--- config.mk ---
export PLATFORM = asap7
export DESIGN_NAME = ram_arbiter_flat
export DESIGN_NICKNAME = d
export VERILOG_FILES = /design/src/rtl/ram_arbiter_pkg.sv /design/src/rtl/ram_arbiter_if.sv /design/src/rtl/ram_arbiter_rr_arb2.sv /design/src/rtl/ram_arbiter.sv /design/src/flat_wrapper.sv
export SDC_FILE = /design/constraint.sdc
export NUM_CORES = 1
export LEC_CHECK = 0
export BUFFER_PORTS_ARGS = -buffer_cell BUFx4_ASAP7_75t_R
export CAP_MARGIN = 10
export CORE_ASPECT_RATIO = 0.75
export CORE_MARGIN = 1.5
export CORE_UTILIZATION = 50
export CORNER = TC
export DETAILED_ROUTE_END_ITERATION = 8
export GPL_TIMING_DRIVEN = 0
export PLACE_DENSITY = 0.85
export SYNTH_ARGS = -nofsm -noshare
export SYNTH_HDL_FRONTEND = slang
export SYNTH_HIERARCHICAL = 1
export SYNTH_MINIMUM_KEEP_SIZE = 0
export SYNTH_SLANG_ARGS = --single-unit
--- constraint.sdc ---
# times in ps, capacitances in fF
create_clock -name clk -period 310 [get_ports clk]
set_input_delay 62 -clock clk [delete_from_list [all_inputs] [get_ports clk]]
set_output_delay 62 -clock clk [all_outputs]
set_load 5 [all_outputs]
--- src/rtl/ram_arbiter_pkg.sv ---
// Shared cache-subsystem definitions (package cache_pkg): arbiter state encoding,
// requester port identifiers and default bus widths.
package cache_pkg;

  localparam int DEF_ADDR_W = 32;
  localparam int DEF_DATA_W = 32;

  localparam logic PORT_ICACHE = 1'b0;
  localparam logic PORT_DCACHE = 1'b1;

  typedef enum logic [1:0] {
    IDLE  = 2'd0,
    GRANT = 2'd1,
    RESP  = 2'd2
  } arb_state_e;

endpackage

--- src/rtl/ram_arbiter_if.sv ---
// Bundle of the two cache-controller request ports and the single backing-RAM port.
// "master" is the environment side (caches + RAM), "slave" is the arbiter.
interface ram_arbiter_if
  import cache_pkg::*;
#(
  parameter int ADDR_W = DEF_ADDR_W,
  parameter int DATA_W = DEF_DATA_W
);

  logic              req0_avalid;
  logic              req0_wr;
  logic [ADDR_W-1:0] req0_addr;
  logic [DATA_W-1:0] req0_wdata;
  logic              req0_ack;

  logic              req1_avalid;
  logic              req1_wr;
  logic [ADDR_W-1:0] req1_addr;
  logic [DATA_W-1:0] req1_wdata;
  logic              req1_ack;

  logic [DATA_W-1:0] req_rdata;

  logic              ram_avalid;
  logic              ram_wr;
  logic [ADDR_W-1:0] ram_addr;
  logic [DATA_W-1:0] ram_wdata;
  logic [DATA_W-1:0] ram_rdata;
  logic              ram_ack;

  modport master (
    output req0_avalid, req0_wr, req0_addr, req0_wdata,
    output req1_avalid, req1_wr, req1_addr, req1_wdata,
    output ram_rdata, ram_ack,
    input  req0_ack, req1_ack, req_rdata,
    input  ram_avalid, ram_wr, ram_addr, ram_wdata
  );

  modport slave (
    input  req0_avalid, req0_wr, req0_addr, req0_wdata,
    input  req1_avalid, req1_wr, req1_addr, req1_wdata,
    input  ram_rdata, ram_ack,
    output req0_ack, req1_ack, req_rdata,
    output ram_avalid, ram_wr, ram_addr, ram_wdata
  );

endinterface

--- src/rtl/ram_arbiter_rr_arb2.sv ---
// Combinational two-way round-robin pick: on a tie the port that did not win last
// time is chosen, otherwise the single requester wins.
module rr_arb2
  import cache_pkg::*;
(
  input  logic req0_i,
  input  logic req1_i,
  input  logic last_grant_i,
  output logic grant_valid_o,
  output logic grant_idx_o
);

  always_comb begin
    grant_valid_o = req0_i | req1_i;
    grant_idx_o   = PORT_ICACHE;
    if (req0_i && req1_i) begin
      grant_idx_o = ~last_grant_i;
    end else if (req1_i) begin
      grant_idx_o = PORT_DCACHE;
    end
  end

endmodule

--- src/rtl/ram_arbiter.sv ---
// Shares one backing-RAM port between the I-cache (port 0) and D-cache (port 1)
// with round-robin grants held per transaction. Optional RAM_ARB_TIMEOUT_EN adds an ack watchdog.
module ram_arbiter
  import cache_pkg::*;
#(
  parameter int ADDR_W = DEF_ADDR_W,
  parameter int DATA_W = DEF_DATA_W
`ifdef RAM_ARB_TIMEOUT_EN
  ,
  parameter int TIMEOUT = 255
`endif
) (
  input  logic clk,
  input  logic not_reset,
  ram_arbiter_if.slave bus
`ifdef RAM_ARB_TIMEOUT_EN
  ,
  output logic timeout_err
`endif
);

  arb_state_e        state_q, state_d;
  logic              lastGrant_q, lastGrant_d;
  logic              ramAvalid_q, ramAvalid_d;
  logic              ramWr_q, ramWr_d;
  logic [ADDR_W-1:0] ramAddr_q, ramAddr_d;
  logic [DATA_W-1:0] ramWdata_q, ramWdata_d;
  logic [DATA_W-1:0] reqRdata_q, reqRdata_d;
  logic              ack0_q, ack0_d;
  logic              ack1_q, ack1_d;
  logic              grantValid;
  logic              grantIdx;

`ifdef RAM_ARB_TIMEOUT_EN
  localparam int              CNT_W     = $clog2(TIMEOUT + 1);
  localparam logic [CNT_W-1:0] CNT_LIMIT = CNT_W'(TIMEOUT);

  logic [CNT_W-1:0] tmoCnt_q, tmoCnt_d;
  logic             tmoErr_q, tmoErr_d;
`endif

  rr_arb2 u_pick (
    .req0_i        (bus.req0_avalid),
    .req1_i        (bus.req1_avalid),
    .last_grant_i  (lastGrant_q),
    .grant_valid_o (grantValid),
    .grant_idx_o   (grantIdx)
  );

  // While a grant is held, lastGrant_q doubles as the index of the port being served.
  always_comb begin
    state_d     = state_q;
    lastGrant_d = lastGrant_q;
    ramAvalid_d = ramAvalid_q;
    ramWr_d     = ramWr_q;
    ramAddr_d   = ramAddr_q;
    ramWdata_d  = ramWdata_q;
    reqRdata_d  = reqRdata_q;
    ack0_d      = 1'b0;
    ack1_d      = 1'b0;
`ifdef RAM_ARB_TIMEOUT_EN
    tmoCnt_d    = tmoCnt_q;
    tmoErr_d    = tmoErr_q;
`endif

    unique case (state_q)
      IDLE: begin
        if (grantValid) begin
          state_d     = GRANT;
          lastGrant_d = grantIdx;
          ramAvalid_d = 1'b1;
          if (grantIdx == PORT_DCACHE) begin
            ramWr_d    = bus.req1_wr;
            ramAddr_d  = bus.req1_addr;
            ramWdata_d = bus.req1_wdata;
          end else begin
            ramWr_d    = bus.req0_wr;
            ramAddr_d  = bus.req0_addr;
            ramWdata_d = bus.req0_wdata;
          end
`ifdef RAM_ARB_TIMEOUT_EN
          tmoCnt_d = '0;
`endif
        end
      end

      GRANT: begin
        if (bus.ram_ack) begin
          state_d     = RESP;
          ramAvalid_d = 1'b0;
          ramWr_d     = 1'b0;
          reqRdata_d  = bus.ram_rdata;
          ack0_d      = (lastGrant_q == PORT_ICACHE);
          ack1_d      = (lastGrant_q == PORT_DCACHE);
        end
`ifdef RAM_ARB_TIMEOUT_EN
        else if (tmoCnt_q == CNT_LIMIT - 1'b1) begin
          // The RAM never answered: complete the request with zero data and flag it.
          state_d     = RESP;
          ramAvalid_d = 1'b0;
          ramWr_d     = 1'b0;
          reqRdata_d  = '0;
          ack0_d      = (lastGrant_q == PORT_ICACHE);
          ack1_d      = (lastGrant_q == PORT_DCACHE);
          tmoCnt_d    = CNT_LIMIT;
          tmoErr_d    = 1'b1;
        end else begin
          tmoCnt_d = tmoCnt_q + 1'b1;
        end
`endif
      end

      RESP: begin
        state_d = IDLE;
      end

      default: begin
        state_d = IDLE;
      end
    endcase
  end

  always_ff @(posedge clk or negedge not_reset) begin
    if (!not_reset) begin
      state_q     <= IDLE;
      lastGrant_q <= PORT_DCACHE;
      ramAvalid_q <= 1'b0;
      ramWr_q     <= 1'b0;
      ramAddr_q   <= '0;
      ramWdata_q  <= '0;
      reqRdata_q  <= '0;
      ack0_q      <= 1'b0;
      ack1_q      <= 1'b0;
`ifdef RAM_ARB_TIMEOUT_EN
      tmoCnt_q    <= '0;
      tmoErr_q    <= 1'b0;
`endif
    end else begin
      state_q     <= state_d;
      lastGrant_q <= lastGrant_d;
      ramAvalid_q <= ramAvalid_d;
      ramWr_q     <= ramWr_d;
      ramAddr_q   <= ramAddr_d;
      ramWdata_q  <= ramWdata_d;
      reqRdata_q  <= reqRdata_d;
      ack0_q      <= ack0_d;
      ack1_q      <= ack1_d;
`ifdef RAM_ARB_TIMEOUT_EN
      tmoCnt_q    <= tmoCnt_d;
      tmoErr_q    <= tmoErr_d;
`endif
    end
  end

  assign bus.ram_avalid = ramAvalid_q;
  assign bus.ram_wr     = ramWr_q;
  assign bus.ram_addr   = ramAddr_q;
  assign bus.ram_wdata  = ramWdata_q;
  assign bus.req_rdata  = reqRdata_q;
  assign bus.req0_ack   = ack0_q;
  assign bus.req1_ack   = ack1_q;
`ifdef RAM_ARB_TIMEOUT_EN
  assign timeout_err    = tmoErr_q;
`endif

endmodule

--- src/flat_wrapper.sv ---
// flat-port wrapper written by rule: the top's interface ports become plain ports
module ram_arbiter_flat import cache_pkg::*;
#(
  parameter int ADDR_W = DEF_ADDR_W,
  parameter int DATA_W = DEF_DATA_W

)
  (clk, not_reset, bus_req0_avalid, bus_req0_wr, bus_req0_addr, bus_req0_wdata, bus_req1_avalid, bus_req1_wr, bus_req1_addr, bus_req1_wdata, bus_ram_rdata, bus_ram_ack, bus_req0_ack, bus_req1_ack, bus_req_rdata, bus_ram_avalid, bus_ram_wr, bus_ram_addr, bus_ram_wdata);
  ram_arbiter_if #(.ADDR_W(ADDR_W), .DATA_W(DATA_W)) bus_i ();
  input  logic clk;
  input  logic not_reset;
  input wire logic [$bits(bus_i.req0_avalid)-1:0] bus_req0_avalid;
  input wire logic [$bits(bus_i.req0_wr)-1:0] bus_req0_wr;
  input wire logic [$bits(bus_i.req0_addr)-1:0] bus_req0_addr;
  input wire logic [$bits(bus_i.req0_wdata)-1:0] bus_req0_wdata;
  input wire logic [$bits(bus_i.req1_avalid)-1:0] bus_req1_avalid;
  input wire logic [$bits(bus_i.req1_wr)-1:0] bus_req1_wr;
  input wire logic [$bits(bus_i.req1_addr)-1:0] bus_req1_addr;
  input wire logic [$bits(bus_i.req1_wdata)-1:0] bus_req1_wdata;
  input wire logic [$bits(bus_i.ram_rdata)-1:0] bus_ram_rdata;
  input wire logic [$bits(bus_i.ram_ack)-1:0] bus_ram_ack;
  output wire logic [$bits(bus_i.req0_ack)-1:0] bus_req0_ack;
  output wire logic [$bits(bus_i.req1_ack)-1:0] bus_req1_ack;
  output wire logic [$bits(bus_i.req_rdata)-1:0] bus_req_rdata;
  output wire logic [$bits(bus_i.ram_avalid)-1:0] bus_ram_avalid;
  output wire logic [$bits(bus_i.ram_wr)-1:0] bus_ram_wr;
  output wire logic [$bits(bus_i.ram_addr)-1:0] bus_ram_addr;
  output wire logic [$bits(bus_i.ram_wdata)-1:0] bus_ram_wdata;
  assign bus_i.req0_avalid = bus_req0_avalid;
  assign bus_i.req0_wr = bus_req0_wr;
  assign bus_i.req0_addr = bus_req0_addr;
  assign bus_i.req0_wdata = bus_req0_wdata;
  assign bus_i.req1_avalid = bus_req1_avalid;
  assign bus_i.req1_wr = bus_req1_wr;
  assign bus_i.req1_addr = bus_req1_addr;
  assign bus_i.req1_wdata = bus_req1_wdata;
  assign bus_i.ram_rdata = bus_ram_rdata;
  assign bus_i.ram_ack = bus_ram_ack;
  assign bus_req0_ack = bus_i.req0_ack;
  assign bus_req1_ack = bus_i.req1_ack;
  assign bus_req_rdata = bus_i.req_rdata;
  assign bus_ram_avalid = bus_i.ram_avalid;
  assign bus_ram_wr = bus_i.ram_wr;
  assign bus_ram_addr = bus_i.ram_addr;
  assign bus_ram_wdata = bus_i.ram_wdata;
  ram_arbiter #(.ADDR_W(ADDR_W), .DATA_W(DATA_W)) u_core (.clk(clk), .not_reset(not_reset), .bus(bus_i));
endmodule
==> results of run 1 <==
-- sequential cells by signal, indices dropped and copies added, names as in the netlist --
register,cells
u_core/lastGrant_q,1
u_core/bus.ram_wr,1
u_core/bus.req0_ack,1
u_core/bus.ram_avalid,1
u_core/state_q,2
u_core/bus.ram_wdata,32
u_core/bus.ram_addr,32
u_core/bus.req_rdata,32
u_core/bus.req1_ack,1
-- layout make-up --
| class | instances | area, um2 |
|---|---|---|
| clock buffer | 10 | 0.991 |
| sequential | 103 | 39.0 |
| fill | 826 | 37.2 |
| tap | 78 | 2.27 |
| multi-input combinational | 274 | 28.5 |
| clock inverter | 6 | 1.25 |
| tie | 103 | 4.51 |
| inverter | 169 | 7.41 |
| buffer | 43 | 3.65 |
| timing repair buffer | 265 | 27.0 |
-- synthesized netlist by cell type --
cell type,count
INVx1,168
DFFASRHQNx1,103
AOI21x1,65
NAND2x1,65
OA211x2,65
AO21x1,36
AND4x1,32
BUFx2,30
BUFx3,5
BUFx4f,5
AND2x2,4
BUFx6f,3
NAND3x1,2
AND3x2,1
AO22x1,1
INVx2,1
NOR2x1,1
OAI21x1,1
OR2x2,1
TIEHIx1,1
-- layer usage --
layer  vias to the layer above  track usage
M1                        2514            -
M2                        3337        0.232
M3                         583        0.172
M4                         169       0.0715
M5                           4       0.0483
M6                           0            0
M7                           -            0
-- through the flow --
step,hold slack [ps],setup slack (ps)
after global placement,57.2,27.6
after global routing,25.7,27.8
after floorplan,35.3,65.5
after detailed placement,57.7,26.6
after CTS,29.2,39.2
final,23.6,37.4
-- power groups by stage --
stage	Combinational [mW]	Sequential, mW	Clock, mW
after detailed placement	1.26	0.800	0
final	1.25	0.786	0.211
after global routing	1.31	0.798	0.224
after global placement	1.26	0.795	0
after floorplan	0.793	0.785	0
after CTS	1.26	0.787	0.213
-- critical path, stage by stage, from the launching register on --
cell and delay [ps]:
DFFASRHQNx1 63, INVx1 19, AOI21x1 15, BUFx3 22
BUFx3 30, BUFx4f 34, NAND2x1 11, OA211x2 39
AOI21x1 14
-- cells by family (layout without fill, tap and decap cells) --
group,after synthesis,count (layout),synth area share
other,1,103,0.000556
AOI/OAI and AO/OA,168,168,0.236
and+or+nand+nor,106,106,0.126
DFF,103,103,0.497
buffers and inverters,212,493,0.141
-- worst max-delay path by stage --
stage | start | end | slack, ps | cells past startpoint
2_1_floorplan | u_core/lastGrant_q$_DFFE_PN1P_ | u_core/bus.ram_wdata[10]$_DFFE_PN0P_ | 66 | 8
3_3_place_gp | bus_req1_avalid | u_core/bus.ram_wdata[23]$_DFFE_PN0P_ | 28 | 9
3_5_place_dp | bus_req1_avalid | u_core/bus.ram_wdata[26]$_DFFE_PN0P_ | 27 | 9
4_1_cts | u_core/lastGrant_q$_DFFE_PN1P_ | u_core/bus.ram_wdata[23]$_DFFE_PN0P_ | 39 | 8
5_1_grt | u_core/lastGrant_q$_DFFE_PN1P_ | u_core/bus.ram_wdata[23]$_DFFE_PN0P_ | 28 | 8
6_report | u_core/lastGrant_q$_DFFE_PN1P_ | u_core/bus.ram_wdata[23]$_DFFE_PN0P_ | 37 | 8
-- layout by cell type (no fill, tap or decap) --
master        Yosys  layout
INVx3             0       1
CKINVDCx6p67      0       1
DFFASRHQNx1     103     103
INVx4             0       1
BUFx2            30      31
CKINVDCx5p33      0       2
INVx5             0       1
BUFx3             5       5
AND2x2            4       4
AND4x1           32      32
OAI21x1           1       1
NAND3x1           2       2
AO22x1            1       1
NAND2x1          65      65
AO21x1           36      36
OA211x2          65      65
TIEHIx1           1     103
NOR2x1            1       1
BUFx4             0     274
OR2x2             1       1
INVx1           168     168
AOI21x1          65      65
AND3x2            1       1
BUFx4f            5       5
INVx2             1       1
BUFx6f            3       3
==> metrics.txt, run 1 <==
Layout Nets 1135; Sink Count 103; global-route wire length before repair 3220 um; via count 6607; Post-CTS Setup Repair Bufs 0; chip width 17.5 um; routed vias/inst 6.29; Slew @ Worst Pin 280 ps; setup TNS 0 ps; Reg-to-Reg End u_core/bus.ram_wdata[23]$_DFFE_PN0P_; post-route ant nets 0; DP Wirelength 1730 um; Hold Crit Class in2async; clk buf depth 2; FF+latch count, synth 103; total chip power 2.25 mW; Final Skew 4.37 ps; DRT Pass-1 Iters 4; n_diodes 0; Syn-to-layout area delta 45.8%; syn avg cell area 0.133 um2; r2r startpoint u_core/lastGrant_q$_DFFE_PN1P_; utilization after layout 0.755; Clk pin slew, worst setup/hold paths 33 ps; NetSw 0.967 mW; Hold Vio Cnt, Final 0; Routed WL 2110 um; VDD IR max 7.67 mV; GP Congestion 0.559; routed len/inst 2.01 um; Inst Count DP 1035; critical-path maximum fanout 10; Root Buffer BUFx4; DIE HEIGHT 13.9 um; sequential area share after synthesis 0.497; post-synth top area cell DFFASRHQNx1; Port-buffer cells 265; GRT overflow 0; core footprint 152 um2; Setup CP Type reg2reg; Cells after Synth 590; pin count of the biggest net entering global routing 104; top cell type's share of synthesized area 0.497; cts hold-fix bufs 0; Worst EP arrival 320 ps; H-tree lvl count 3; vias in the first global route 6065; status completed; post-CTS sizing 0; Pwr Density 19600 nW/um2; Internal Pwr Total 1.28 mW; M2 Routed Length 720 um; Die ar. 242 um2; worst slew margin relative to its limit 0.126; Logic pwr share 0.557; final setup vio count 0; crit end category register; power share of the sequential group 0.349; CTS buffer count 9; Global Route Usage Sum 0.104; flop-to-flop setup slack 37 ps; starting density of the core 0.518; Netlist cell types 20; Top-Level Pins 267; Final Slew Violations 0; Max-Cap Viols 0; switching share of power 0.430; Area contributors post-synth DFFASRHQNx1, AOI21x1, OA211x2, INVx1, NAND2x1; non-filler cells, final 1051; DR WL M3 855 um; CP Data Required Time 357 ps; Post-DP Area 112 um2; Post-route DRC 0; M4 routed WL 367 um; TritonCTS clock tree built; leak pwr 84.7 nW; fin area 115 um2; r2r worst-path depth 8; clock latency on the worst-skew pair 66 ps; crit path time final 273 ps; initial DRC count 130; num rows 39; Max Fclk 3670 MHz; Worst Setup Start Kind register; share of layout cells above drive strength 1 0.407; period utilization 0.879; Synth Cell Area 78.6 um2; clock network power share 0.094; RSZ-0062 raised after global routing false; Syn. warnings 34
Note: power is estimated with default switching activity, not from simulation.
==> run 2: changes to the inputs <==
--- a/config.mk
+++ b/config.mk
@@ -7,13 +7,16 @@
 export LEC_CHECK = 0
 export BUFFER_PORTS_ARGS = -buffer_cell BUFx4_ASAP7_75t_R
 export CAP_MARGIN = 10
+export CELL_PAD_IN_SITES_DETAIL_PLACEMENT = 2
+export CELL_PAD_IN_SITES_GLOBAL_PLACEMENT = 2
 export CORE_ASPECT_RATIO = 0.75
 export CORE_MARGIN = 1.5
-export CORE_UTILIZATION = 50
+export CORE_UTILIZATION = 30
 export CORNER = TC
 export DETAILED_ROUTE_END_ITERATION = 8
 export GPL_TIMING_DRIVEN = 0
-export PLACE_DENSITY = 0.85
+export PLACE_DENSITY = 0.84
+export RECOVER_POWER = 25
 export SYNTH_ARGS = -nofsm -noshare
 export SYNTH_HDL_FRONTEND = slang
 export SYNTH_HIERARCHICAL = 1
==> run 2 against run 1 <==
  * Wire length increased by 24%
  * Maximum frequency down 2.3%
  * Hold slack worse by 6.0 ps
  * Largest cell class unchanged
  * Via count is 1.7% higher
  * Combinational power is essentially flat
  * Clock-buffer cell count is 1 lower
  * Final area rose by 0.76%
  * Critical endpoint is now u_core/bus.ram_wdata[28]$_DFFE_PN0P_
  * Sequential share of layout area shrank 0.26 points
  * Worst setup slack worse by 6.5 ps
  * Global-route usage down 2.0 points
  * Clock skew rose by 0.072 ps
  * Die area rose by 52%
==> metrics.txt, run 2 (same netlist as run 1, synthesis figures left out) <==
status completed; Die ar. 369 um2; power share of the sequential group 0.344; Setup CP Type reg2reg; vias in the first global route 6636; most common cell after layout, fill and taps aside BUFx4; CP Data Required Time 359 ps; Worst Setup Start Kind register; Sink Count 103; leak pwr 85.2 nW; hold slack 17.6 ps; total chip power 2.28 mW; Hold Crit Class in2async; routed len/inst 2.42 um; Logic pwr share 0.557; Max Fclk 3580 MHz; CP cell instances INVx1, AOI21x1, BUFx3, BUFx3, BUFx4f, NAND2x1, OA211x2, AOI21x1; Port-buffer cells 265; H-tree lvl count 3; Routed WL 2610 um; Global Route Usage Sum 0.0845; VDD IR max 3.68 mV; Max-Cap Viols 0; crit end category register; GP Congestion 0.561; post-route ant nets 0; via count 6720; starting density of the core 0.306; Final Skew 4.44 ps; clock latency on the worst-skew pair 68 ps; non-filler cells, final 1079; clock network power share 0.098; Bufs and invs on worst path 4; M4 routed WL 328 um; most frequent cells in the layout BUFx4, INVx1, DFFASRHQNx1, TIEHIx1; pin count of the biggest net entering global routing 104; slowest stage cell on the critical path DFFASRHQNx1; Root Buffer BUFx4; global-route wire length before repair 3880 um; period utilization 0.900; TritonCTS clock tree built; critical-path maximum fanout 10; utilization after layout 0.450; Hold Vio Cnt, Final 0; Syn-to-layout area delta 46.9%; M2 Routed Length 988 um; Inst Count DP 1059; Worst EP arrival 328 ps; DRT Pass-1 Iters 4; DR WL M3 1060 um; NetSw 0.995 mW; core footprint 257 um2; Final Slew Violations 0; DP Wirelength 2120 um; routed vias/inst 6.23; post-CTS sizing 0; CP delay by family, top buffers and inverters; initial DRC count 140; n_diodes 0; Pwr Density 19700 nW/um2; crit path time final 279 ps; RSZ-0062 raised after global routing false; switching share of power 0.436; Clk pin slew, worst setup/hold paths 34 ps; CP max stage delay 64 ps; worst slew margin relative to its limit 0.271; chip width 21.7 um; setup TNS 0 ps; GRT overflow 0; num rows 51; final setup vio count 0; Internal Pwr Total 1.28 mW; CTS buffer count 9; clk buf depth 2; Layout Nets 1139; Post-route DRC 0; Slew @ Worst Pin 233 ps; DIE HEIGHT 17.0 um; Top-Level Pins 267; share of layout cells above drive strength 1 0.409
==> run 2: final timing paths <==
check | startpoint | end | slack [ps] | depth (start not counted)
setup / recovery | u_core/lastGrant_q$_DFFE_PN1P_ | u_core/bus.ram_wdata[28]$_DFFE_PN0P_ | 31 | 8
hold / removal | not_reset | u_core/bus.ram_wdata[16]$_DFFE_PN0P_ | 18 | 3
setup reg to reg | u_core/lastGrant_q$_DFFE_PN1P_ | u_core/bus.ram_wdata[28]$_DFFE_PN0P_ | 31 | 8
hold reg to reg | u_core/bus.ram_wdata[1]$_DFFE_PN0P_ | u_core/bus.ram_wdata[1]$_DFFE_PN0P_ | 56 | 1
max in group asynchronous | not_reset | u_core/lastGrant_q$_DFFE_PN1P_ | 33 | 4
min in group clk | bus_ram_rdata[15] | u_core/bus.req_rdata[15]$_DFFE_PN0P_ | 25 | 3
==> run 2: final cells by class <==
cell class	count	area, um2
clock inverters	7	1.20
plain buffers	43	3.65
repair buffers	269	27.4
fillers	1715	141
well taps	102	2.97
clock buffers	9	0.919
tie cells	103	4.51
inverters	169	7.41
multi-input cells	274	28.5
flip-flops and latches	103	39.0
==> run 2: what timing repair did <==
item | 4_1_cts | 5_1_grt
setup buffers | 0 | 0
hold endpoints to repair | 0 | 5
hold buffers | 0 | 2
==> run 2: worst reg2reg max path, stage by stage, from the launching register on <==
cell         delay (ps)
DFFASRHQNx1          64
INVx1                20
AOI21x1              16
BUFx3                22
BUFx3                30
BUFx4f               39
NAND2x1              13
OA211x2              41
AOI21x1              16
==> run 2: power by group through the flow <==
stage	combinational (mW)	clock [mW]	sequential, mW
after floorplan	0.793	0	0.785
after global placement	1.28	0	0.797
after detailed placement	1.29	0	0.803
after CTS	1.29	0.231	0.788
after global routing	1.33	0.241	0.797
final	1.27	0.224	0.785
==> run 2: metrics by stage <==
step	instance area [um2]	setup WS (ps)
2_1_floorplan	83.1	65.5
3_3_place_gp	113	22.7
3_5_place_dp	113	20.5
4_1_cts	115	29.1
5_1_grt	116	18.4
6_report	116	30.9
==> run 2: layer usage <==
layer / track usage / vias up / part of all wire
M7: 0 / - / 0
M6: 0 / 0 / 0
M5: 0.0433 / 2 / 0.090
M4: 0.0519 / 175 / 0.13
M3: 0.145 / 432 / 0.40
M2: 0.180 / 3589 / 0.38
M1: - / 2522 / -
==> run 3: changes to the inputs <==
--- a/config.mk
+++ b/config.mk
@@ -14,8 +14,7 @@
 export CORE_UTILIZATION = 30
 export CORNER = TC
 export DETAILED_ROUTE_END_ITERATION = 8
-export GPL_TIMING_DRIVEN = 0
-export PLACE_DENSITY = 0.84
+export PLACE_DENSITY_LB_ADDON = 0.1
 export RECOVER_POWER = 25
 export SYNTH_ARGS = -nofsm -noshare
 export SYNTH_HDL_FRONTEND = slang
==> run 3 against run 2 <==
  * Wire length fell by 1.0%
  * Maximum frequency rose by 3.0%
  * Register-to-register slack improved by 8 ps
==> metrics.txt, run 3 (same netlist as run 1, synthesis figures left out) <==
DIE HEIGHT 17.0 um; Routed WL 2580 um; Post-route DRC 0; DP Wirelength 2060 um; worst slew margin relative to its limit 0.139; hold path start bus_ram_rdata[13]; Post-DP Area 111 um2; Hold Crit Class in2reg; Final Skew 4.39 ps; total chip power 2.26 mW; VDD IR max 3.50 mV; num rows 51; M4 routed WL 278 um; GRT overflow 0; n_diodes 0; TritonCTS clock tree built; Worst Setup Start Kind register; leak pwr 83.3 nW; Root Buffer BUFx4; r2r worst-path depth 4; RSZ-0062 raised after global routing false; Max Fclk 3690 MHz; most common cell after layout, fill and taps aside BUFx4; Setup CP Type reg2reg; Pwr Density 19900 nW/um2; # fillers 1681; initial DRC count 156; routed vias/inst 6.29; Slew @ Worst Pin 275 ps; CP startpoint u_core/state_q[0]$_DFFE_PN0P_; pin count of the biggest net entering global routing 68; post-CTS sizing 0; via count 6605; Top-Level Pins 267; Port-buffer cells 266; core footprint 257 um2; DRT Pass-1 Iters 4; Sink Count 103; GP Congestion 0.556; period utilization 0.874; critical-path maximum fanout 67; Final Slew Violations 0; CTS buffer count 9; crit path time final 271 ps; Max-Cap Viols 0; crit end category register; routed len/inst 2.46 um; share of layout cells above drive strength 1 0.391; hold slack 25.5 ps; clk buf depth 2; post-route ant nets 0; Syn-to-layout area delta 44.5%; vias in the first global route 6803; setup TNS 0 ps; Hold Vio Cnt, Final 0; utilization after layout 0.443; H-tree lvl count 3; Clk pin slew, worst setup/hold paths 36 ps; Die ar. 369 um2; hold path cells 3; final setup vio count 0; Global Route Usage Sum 0.0838; DR WL M3 1120 um; starting density of the core 0.306; status completed; most frequent cells in the layout BUFx4, INVx1, DFFASRHQNx1, TIEHIx1; M2 Routed Length 973 um; fin area 114 um2; clock latency on the worst-skew pair 68 ps; CP Data Required Time 359 ps; chip width 21.7 um; Layout Nets 1110; Worst EP arrival 320 ps; global-route wire length before repair 3900 um; r2r startpoint u_core/state_q[0]$_DFFE_PN0P_
## run 3: path summary, 6_finish.rpt
kind | endpoint | slack [ps]
setup / recovery | u_core/bus.ram_addr[13]$_DFFE_PN0P_ | 39
hold / removal | u_core/bus.req_rdata[13]$_DFFE_PN0P_ | 25
setup reg to reg | u_core/bus.ram_addr[13]$_DFFE_PN0P_ | 39
hold reg to reg | u_core/bus.ram_addr[31]$_DFFE_PN0P_ | 56
max in group asynchronous | u_core/bus.ram_wdata[14]$_DFFE_PN0P_ | 125
min in group asynchronous | u_core/bus.ram_addr[5]$_DFFE_PN0P_ | 42
## run 3: critical path, cell delays in order (launching register included)
cell and delay (ps):
DFFASRHQNx1 85, AND3x2 31, BUFx6f 29, OA211x2 66
AOI21x1 15
## run 3: repair_timing
item,4_1_cts,5_1_grt
hold buffers,0,1
endpoints found under the hold margin,0,1
setup buffers,0,0
## run 3: through the flow
step                      worst slack, ps  std cells
after floorplan                      65.5        692
after global placement               34.8       1033
after detailed placement             29.4       1033
after CTS                            42.9       1049
after global routing                 26.9       1050
final                                39.1       1050
## run 3: final cells by class
type | instances | area (um2) | area share
flip-flops and latches | 103 | 39.0 | 0.344
repair buffers | 283 | 29.0 | 0.256
multi-input cells | 274 | 28.5 | 0.251
inverters | 169 | 7.41 | 0.0652
tie cells | 103 | 4.51 | 0.0397
well taps | 102 | 2.97 | 0.0262
clock buffers | 10 | 1.12 | 0.00989
clock inverters | 6 | 1.02 | 0.00899
## run 3: layer usage
metal,GRT usage,part of all wire
M2,0.171,0.38
M3,0.155,0.43
M4,0.0483,0.11
M5,0.0395,0.083
M6,0,0
M7,0,0
## run 3: power breakdown
part / leakage [nW] / internal, mW / switching, mW
clock network: 2.13 / 0.0786 / 0.149
registers: 18.6 / 0.666 / 0.125
logic: 62.6 / 0.533 / 0.705
